`config.mk`:
```
export PLATFORM = asap7
export DESIGN_NAME = life_step_controller
export DESIGN_NICKNAME = d
export VERILOG_FILES = /design/src/rtl/life_step_controller.sv
export SDC_FILE = /design/constraint.sdc
export NUM_CORES = 1
export LEC_CHECK = 0
export BUFFER_PORTS_ARGS = -buffer_cell BUFx2_ASAP7_75t_R
export CELL_PAD_IN_SITES_DETAIL_PLACEMENT = 1
export CELL_PAD_IN_SITES_GLOBAL_PLACEMENT = 1
export CORE_UTILIZATION = 47
export CORNER = BC
export CTS_BUF_LIST = BUFx4_ASAP7_75t_R BUFx8_ASAP7_75t_R
export CTS_CLUSTER_DIAMETER = 5
export CTS_CLUSTER_SIZE = 16
export DETAILED_ROUTE_END_ITERATION = 7
export PLACE_DENSITY = 0.88
export SLEW_MARGIN = 0
export SYNTH_ARGS = -nofsm -noshare
export SYNTH_HDL_FRONTEND = slang
export SYNTH_SLANG_ARGS = --single-unit
```
`constraint.sdc`:
```
# times in ps, capacitances in fF
create_clock -name clk -period 495 [get_ports clk]
set_input_delay 99 -clock clk [delete_from_list [all_inputs] [get_ports clk]]
set_output_delay 99 -clock clk [all_outputs]
set_load 3 [all_outputs]
```
`src/rtl/life_step_controller.sv`:
```
`timescale 1ns/1ps
`default_nettype none
// ============================================================================
//  Module   : life_step_controller
//  Purpose  : Sequences one Game-of-Life (B3/S23) generation over the arena.
//             Cells are visited in row-major order. For each cell the 3x3
//             neighbourhood is read through a 1-cycle read port (k = 0..8,
//             k = 4 is the cell itself). The live-neighbour count is
//             accumulated, and the next state is written to the back buffer
//             in a single WRITE cycle.
//  Ports    : clk        - system clock, rising edge
//             reset      - asynchronous active-low reset
//             step_start - request one generation (sampled only in IDLE)
//             step_busy  - high in READ and WRITE
//             step_done  - one-cycle pulse after the last cell is written
//             rd_start / rd_ready / rd_column / rd_row / rd_value
//                        - cell read port; rd_value is valid with rd_ready
//             wr_en / wr_column / wr_row / wr_value
//                        - next-generation write strobe and data
//  Options  : LIFE_TORUS_EN - when defined, neighbour coordinates wrap
//             around the arena edges, so all 9 reads are always issued.
//             When undefined, off-arena neighbours count as dead and no
//             read is issued for them. A cell still takes 9 cycles.
//  Revision : 1.0 - initial release
// ============================================================================
module life_step_controller #(
    parameter int ARENA_WIDTH  = 10,
    parameter int ARENA_HEIGHT = 10
) (
    input  logic       clk,
    input  logic       reset,
    input  logic       step_start,
    output logic       step_busy,
    output logic       step_done,
    output logic       rd_start,
    input  logic       rd_ready,
    output logic [7:0] rd_column,
    output logic [7:0] rd_row,
    input  logic       rd_value,
    output logic       wr_en,
    output logic [7:0] wr_column,
    output logic [7:0] wr_row,
    output logic       wr_value
);

    localparam logic [7:0] c_LAST_COL = 8'(ARENA_WIDTH - 1);
    localparam logic [7:0] c_LAST_ROW = 8'(ARENA_HEIGHT - 1);
    localparam logic [8:0] c_WIDTH9   = 9'(ARENA_WIDTH);
    localparam logic [8:0] c_HEIGHT9  = 9'(ARENA_HEIGHT);

    typedef enum logic [1:0] {
        S_IDLE  = 2'd0,
        S_READ  = 2'd1,
        S_WRITE = 2'd2,
        S_DONE  = 2'd3
    } state_t;

    state_t     r_state;
    state_t     w_state_nxt;
    logic [7:0] r_col;
    logic [7:0] r_row;
    logic [3:0] r_k;
    logic [3:0] r_cnt;
    logic       r_self;

    logic [1:0] w_cidx;
    logic [1:0] w_ridx;
    logic [8:0] w_ncol_raw;
    logic [8:0] w_nrow_raw;
    logic [7:0] w_ncol;
    logic [7:0] w_nrow;
    logic       w_inb;
    logic       w_advance;
    logic       w_sample;
    logic       w_last_cell;

    // Neighbour index k -> (row offset + 1, column offset + 1).
    always_comb begin
        w_ridx = 2'd2;
        w_cidx = 2'd2;
        case (r_k)
            4'd0: begin w_ridx = 2'd0; w_cidx = 2'd0; end
            4'd1: begin w_ridx = 2'd0; w_cidx = 2'd1; end
            4'd2: begin w_ridx = 2'd0; w_cidx = 2'd2; end
            4'd3: begin w_ridx = 2'd1; w_cidx = 2'd0; end
            4'd4: begin w_ridx = 2'd1; w_cidx = 2'd1; end
            4'd5: begin w_ridx = 2'd1; w_cidx = 2'd2; end
            4'd6: begin w_ridx = 2'd2; w_cidx = 2'd0; end
            4'd7: begin w_ridx = 2'd2; w_cidx = 2'd1; end
            default: begin w_ridx = 2'd2; w_cidx = 2'd2; end
        endcase
    end

    // 9-bit neighbour coordinates: -1 becomes 9'h1FF, and one past the last
    // column/row becomes W/H. Both values are >= the arena size, so a
    // single unsigned compare detects "off the arena".
    assign w_ncol_raw = {1'b0, r_col} + {7'b0, w_cidx} - 9'd1;
    assign w_nrow_raw = {1'b0, r_row} + {7'b0, w_ridx} - 9'd1;

`ifdef LIFE_TORUS_EN
    always_comb begin
        if (w_ncol_raw == 9'h1FF)
            w_ncol = c_LAST_COL;
        else if (w_ncol_raw == c_WIDTH9)
            w_ncol = 8'd0;
        else
            w_ncol = w_ncol_raw[7:0];

        if (w_nrow_raw == 9'h1FF)
            w_nrow = c_LAST_ROW;
        else if (w_nrow_raw == c_HEIGHT9)
            w_nrow = 8'd0;
        else
            w_nrow = w_nrow_raw[7:0];

        w_inb = 1'b1;
    end
`else
    assign w_ncol = w_ncol_raw[7:0];
    assign w_nrow = w_nrow_raw[7:0];
    assign w_inb  = (w_ncol_raw < c_WIDTH9) && (w_nrow_raw < c_HEIGHT9);
`endif

    // An off-arena neighbour is consumed in one cycle as a dead cell.
    assign w_advance   = !w_inb || rd_ready;
    assign w_sample    = w_inb && rd_value;
    assign w_last_cell = (r_col == c_LAST_COL) && (r_row == c_LAST_ROW);

    // ------------------------------------------------------------------
    // State register
    // ------------------------------------------------------------------
    always_ff @(posedge clk or negedge reset) begin
        if (!reset)
            r_state <= S_IDLE;
        else
            r_state <= w_state_nxt;
    end

    // ------------------------------------------------------------------
    // Next-state and output decode (outputs depend only on registers,
    // so an asynchronous reset clears them immediately)
    // ------------------------------------------------------------------
    always_comb begin
        w_state_nxt = r_state;
        step_busy   = 1'b0;
        step_done   = 1'b0;
        rd_start    = 1'b0;
        rd_column   = 8'd0;
        rd_row      = 8'd0;
        wr_en       = 1'b0;
        wr_column   = 8'd0;
        wr_row      = 8'd0;
        wr_value    = 1'b0;
        case (r_state)
            S_IDLE: begin
                if (step_start)
                    w_state_nxt = S_READ;
            end
            S_READ: begin
                step_busy = 1'b1;
                if (w_inb) begin
                    rd_start  = 1'b1;
                    rd_column = w_ncol;
                    rd_row    = w_nrow;
                end
                if (w_advance && (r_k == 4'd8))
                    w_state_nxt = S_WRITE;
            end
            S_WRITE: begin
                step_busy = 1'b1;
                wr_en     = 1'b1;
                wr_column = r_col;
                wr_row    = r_row;
                wr_value  = (r_cnt == 4'd3) || (r_self && (r_cnt == 4'd2));
                w_state_nxt = w_last_cell ? S_DONE : S_READ;
            end
            default: begin
                step_done   = 1'b1;
                w_state_nxt = S_IDLE;
            end
        endcase
    end

    // ------------------------------------------------------------------
    // Cursor, neighbour index and live-neighbour accumulator
    // ------------------------------------------------------------------
    always_ff @(posedge clk or negedge reset) begin
        if (!reset) begin
            r_col  <= 8'd0;
            r_row  <= 8'd0;
            r_k    <= 4'd0;
            r_cnt  <= 4'd0;
            r_self <= 1'b0;
        end else begin
            case (r_state)
                S_IDLE: begin
                    if (step_start) begin
                        r_col  <= 8'd0;
                        r_row  <= 8'd0;
                        r_k    <= 4'd0;
                        r_cnt  <= 4'd0;
                        r_self <= 1'b0;
                    end
                end
                S_READ: begin
                    if (w_advance) begin
                        // The centre cell selects survival; it is not a neighbour.
                        if (r_k == 4'd4)
                            r_self <= w_sample;
                        else
                            r_cnt <= r_cnt + {3'b0, w_sample};
                        if (r_k != 4'd8)
                            r_k <= r_k + 4'd1;
                    end
                end
                S_WRITE: begin
                    r_k    <= 4'd0;
                    r_cnt  <= 4'd0;
                    r_self <= 1'b0;
                    if (r_col == c_LAST_COL) begin
                        r_col <= 8'd0;
                        r_row <= (r_row == c_LAST_ROW) ? 8'd0 : r_row + 8'd1;
                    end else begin
                        r_col <= r_col + 8'd1;
                    end
                end
                default: begin
                end
            endcase
        end
    end

endmodule
`default_nettype wire

```
# --- Yosys cells after proc, flatten, opt, wreduce, memory -nomap -nowiden ---
# Memory sizes are Yosys's and may differ from the RTL's.
# Index checks and enable logic that the tools add are counted.
word_totals:
  memories: 1
  output_inout_bits: 37
  mem_bits_ro: 32
  ram_bits: 0
  regBits: 27
  inputBits: 5
  word_cells: 86
  latch_bits: 0
memory_table:
  columns: ["memory", "words", "word_bits", "read_ports", "rd_clocked_by_memory_dff", "wr", "line", "text"]
  rows:
  - ["(name not given)", 8, 4, 1, 0, 0, "81", "case (r_k)"]
classes:
  bitwise: 0
  add_sub_neg: 8
  n_mux: 34
  eq_ne: 16
  n_shift: 0
  n_mul: 0
  n_div: 0
  n_lt_le_gt_ge: 2
  n_reduce_logical: 19
ops:
  columns: ["op", "n"]
  rows:
  - ["2-to-1 mux 8 bit", 10]
  - ["case mux 8 bit (2 select lines)", 2]
  - ["2-to-1 mux 4 bit", 6]
  - ["case mux 4 bit (3 select lines)", 2]
  - ["adder 8 x 2 -> 9 bit", 2]
  - ["< comparator 9 x 4 -> 1 bit, second input constant", 2]
  - ["subtractor 9 x 1 -> 9 bit, second input constant", 2]
  - ["adder 8 x 1 -> 8 bit, second input constant", 2]
  - ["== test 8 x 4 -> 1 bit, second input constant", 2]
  - ["inequality test 2 bit, second input constant", 7]
  - ["AND reduction 4 bit", 3]
  - ["2-to-1 mux 1 bit", 9]
  - ["== test 4 x 2 -> 1 bit, second input constant", 2]
  - ["2-to-1 mux 2 bit", 3]
  - ["case mux 2 bit (3 select lines)", 1]
  - ["logical AND 1 bit", 5]
  - ["adder 4 x 1 -> 4 bit", 1]
  - ["adder 4 x 1 -> 4 bit, second input constant", 1]
  - ["== test 4 x 3 -> 1 bit, second input constant", 1]
  - ["== test 4 bit, second input constant", 1]
  - ["inequality test 4 bit, second input constant", 1]
  - ["AND reduction 2 bit", 2]
  - ["case mux 1 bit (3 select lines)", 1]
  - ["AND reduction 3 bit", 1]
  - ["other kinds (9)", 10]

# --- Logic depth before layout (Yosys ltp) ---
# An unclocked memory read counts as a cell.
logic_depth:
  word_depth: 11
  ltp_mapped: 17

# --- Worst setup path before layout ---
# No wires, ideal clock.
synth_path:
  kind: "register to output"
  start: "reg r_row[0]"
  end: "out rd_column[1]"
  path_slack_ps: 8.2
  t_arrival_ps: 387.8
  path_stages_with_launch: 16
  n_path_buf: 1
  path_cell_list: "DFFASRHQNx1 > INVx1 > AND2x2 > OA21x2 > OR3x1 > FAx1 > AND4x1 > AO21x1 > XNOR2x2 > OR4x1 > AO211x2 > AO211x2 > OR4x1 > NOR2x1 > BUFx2 > AND2x2"
synth_between:
  elab_chain_cells: 6
synth_lines:
  columns: ["element", "line", "text"]
  rows:
  - ["start: declaration", "61", "logic [7:0] r_row;"]
  - ["start signal: assignment", "222", "r_row <= (r_row == c_LAST_ROW) ? 8'd0 : r_row + 8'd1;"]
  - ["adder 8 x 2 -> 9 bit", "98", "assign w_nrow_raw = {1'b0, r_row} + {7'b0, w_ridx} - 9'd1;"]
  - ["subtractor 9 x 1 -> 9 bit", "98", null]
  - ["< comparator 9 x 4 -> 1 bit", "121", "assign w_inb = (w_ncol_raw < c_WIDTH9) && (w_nrow_raw < c_HEIGHT9);"]
  - ["logical AND 1 bit", "121", null]
  - ["2-to-1 mux 8 bit", "161", "if (w_inb) begin"]
  - ["2-to-1 mux 8 bit", "154", "case (r_state)"]
  - ["end: declaration", "37", "output logic [7:0] rd_column,"]
# No other way between the ends.

# --- Worst setup path after layout ---
layout_path:
  start: "reg r_row[1]"
  end: "out rd_row[0]"
layout_between:
  elab_chain_cells: 6
layout_lines:
  columns: ["element", "line", "text"]
  rows:
  - ["adder 8 x 2 -> 9 bit", "98", null]
  - ["subtractor 9 x 1 -> 9 bit", "98", null]
  - ["< comparator 9 x 4 -> 1 bit", "121", null]
  - ["logical AND 1 bit", "121", null]
  - ["2-to-1 mux 8 bit", "161", null]
  - ["2-to-1 mux 8 bit", "154", null]
  - ["end: declaration", "38", "output logic [7:0] rd_row,"]
# No other way between the ends.

==> impl_metrics.yaml <==
synthesis:
  synth.distinct_cells: 38
  ys_seq_area_share_pct: 23.83
  synthFlopType: "DFFASRHQNx1"
  ys_ff_latch: 27
  synth_top_area_share_pct: 23.83
  syn_area_um2: 42.95
  syn_inst: 358
  async_reset_ff_share_pct: 100.0
  ys_top_cells_by_area: "DFFASRHQNx1 24%, AND3x1 6.3%, XNOR2x2 6.0%"
  yosys_warnings: 1
  avgSynthCellArea_um2: 0.1200
  yosysTopAreaCell: "DFFASRHQNx1"
timing:
  layout_setup_ws_ps: -30.91
  max_slew.worst_pin.slew_ps: 125.7
  drv_slew: 0
  rsz0062_at_grt: "true"
  max_slew_margin_pct: 60.71
  final_hold_viol_count: 0
  clock_skew_ps: 3.428
  fin_crit_ps: 525.9
  fin_crit_sh_pct: 106.2
  max_freq_ghz: 1.901
  finalSetupViolCount: 9
grt:
  groute.usage.overall_pct: 10.12
  grt_remaining_overflow: 0
  grt_pass1_wl_mm: 1.771
  grt_max_degree: 28
  grt_pass1_vias: 3476
clock_tree:
  htreeDepth: 1
  numCtsBuffers: 3
  clock_latency_ps: 43
  root_buffer: "BUFx4"
  cts.sink_count: 27
  path_clk_slew_ps: 24
  clk_path_buf_depth: 2
  cts_tree: "done"
drt:
  detail_route.wl_per_cell_um: 2.210
  vias: 3715
  viasPerCell: 7.228
  routed_wl_mm: 1.136
  post-route-drc-count: 0
  dr.pass1.iters: 2
  drt_iter0_markers: 86
  ant_nets: 0
power:
  finalPower_mw: 0.1061
  p_per_area_nw_per_um2: 2042
  worst_ir_drop_vdd_mv: 1.185
  p_leak_nw: 38.03
placed_design:
  place.detailed.hpwl_um: 806.4
  gp_congestion: 0.5446
  port_buffers: 33
  dp_cells: 486
final_layout:
  layout_common_cells: "47 x BUFx3, 31 x AND3x1, 29 x INVx1, 27 x DFFASRHQNx1, 27 x TIEHIx1"
  drive_gt1_share_pct: 38.96
  diodes: 0
  instances_no_fill: 514
  layout.nets: 452
  multi_input_area_um2: 28.61
  areaGrowthSynthToFinish_pct: 20.94
  fill_cells: 701
  regArea_um2: 10.24
  final_common_cell: "BUFx3"
run_status:
  violations: "setup timing"
  status: "finished with violations"
floorplanning:
  die_w_um: 11.56
  dieHeight_um: 11.56
  coreArea_um2: 89.81
  start_util_pct: 47.82
  dieArea_um2: 133.6
  rows: 35
  io_pins: 42
flow_run:
  drv_cap: 0
min_path:
  hp-class: "reg -> reg"
  hold_path_depth: 1
worst_setup_path:
  critical_path_arrival_ps: 427
  critical_path_class: "reg -> out"
  cp-start-kind: "flop"
  crit_fanout: 6
  required_ps: 396
  crit_path_end_kind: "primary output"
  ff2ff_path_depth: 16
-- where the power goes --
group | switching (mW) | leakage (nW) | internal [mW]
Combinational | 0.00617 | 34.7 | 0.000924
Sequential | 0 | 2.98 | 0.0528
Clock | 0.0296 | 0.310 | 0.0165
-- critical path: stages, from the launching register on --
cell         delay, ps
DFFASRHQNx1         59
BUFx3               23
AND2x2              17
OA21x2              14
OR3x1               24
FAx1                26
BUFx3               21
XNOR2x2             22
XNOR2x2             26
AO32x1              25
AO211x2             17
AO211x2             17
OR4x2               35
NOR2x2              19
OA21x2              21
BUFx6f              13
-- routing by layer --
metal / vias to the layer above / global-route usage, % / wire length, µm
M4: 34 / 1.784 / 107
M6: 0 / 0 / 0
M5: 0 / 1.416 / 21
M7: - / 0 / 0
M2: 2080 / 22.53 / 391
M1: 1378 / - / -
M3: 223 / 22.86 / 616
-- Yosys cell counts (all sizes together) (15+ instances only) --
| cell type | instances |
|---|---|
| BUF | 35 |
| INV | 33 |
| AND3 | 31 |
| AO21 | 27 |
| DFFASRHQN | 27 |
| OR3 | 24 |
| AND2 | 21 |
| OAI21 | 18 |
| NOR2 | 17 |
| XNOR2 | 17 |
| OA21 | 15 |
-- registers in the layout, summed over array words and instances, names as in the netlist --
| name | cells |
|---|---|
| r_self | 1 |
| r_state | 2 |
| r_col | 8 |
| r_cnt | 4 |
| r_row | 8 |
| r_k | 4 |
-- logic make-up after synthesis --
family	share of synthesized area (%)
AND/OR/NAND/NOR	32.08
AO/OA/AOI/OAI	24.00
buffers and inverters	10.66
flip-flops	23.83
XOR/XNOR	8.282
adder cells (fa/ha/maj)	0.9504
other	0.2037
-- per-stage QoR --
stage	hold slack [ps]	TNS (ps)	worst slack [ps]	cell area, µm²	util [%]
after detailed placement	45.42	-60.52	-8.537	48.08	53.54
after global routing	46.97	-354.7	-41.41	51.95	57.84
after floorplan	42.06	0	8.182	44.40	-
after global placement	44.46	-12.10	-2.587	48.08	53.54
after CTS	45.98	-261.9	-32.16	51.19	57.00
final	45.94	-259.8	-30.91	51.95	57.84
-- final timing paths --
path	start	end	slack, ps
worst max-delay path	r_row[1]	rd_row[0]	-31
worst min-delay path	r_row[7]	r_row[7]	46
worst max register to register	r_row[1]	r_cnt[3]	56
worst min register to register	r_row[7]	r_row[7]	46
max in group asynchronous	reset	r_cnt[1]	407
min in group asynchronous	reset	r_col[1]	68
-- area by class of cell --
type	count	area share, %
inverter	33	2.919
tie	35	2.947
timing repair buffer	83	14.65
tap	70	3.929
sequential	27	19.70
multi-input combinational	262	55.07
clock inverter	1	0.1965
clock buffer	3	0.5894
-- repair_timing --
action                     CTS  global route
setup endpoints to repair    9             9
resized for setup           28             5
setup buffers               17             6
gates cloned                 1             0
hold buffers                 0             0
pin swaps                   22            15
(Power assumes the default switching activity.)
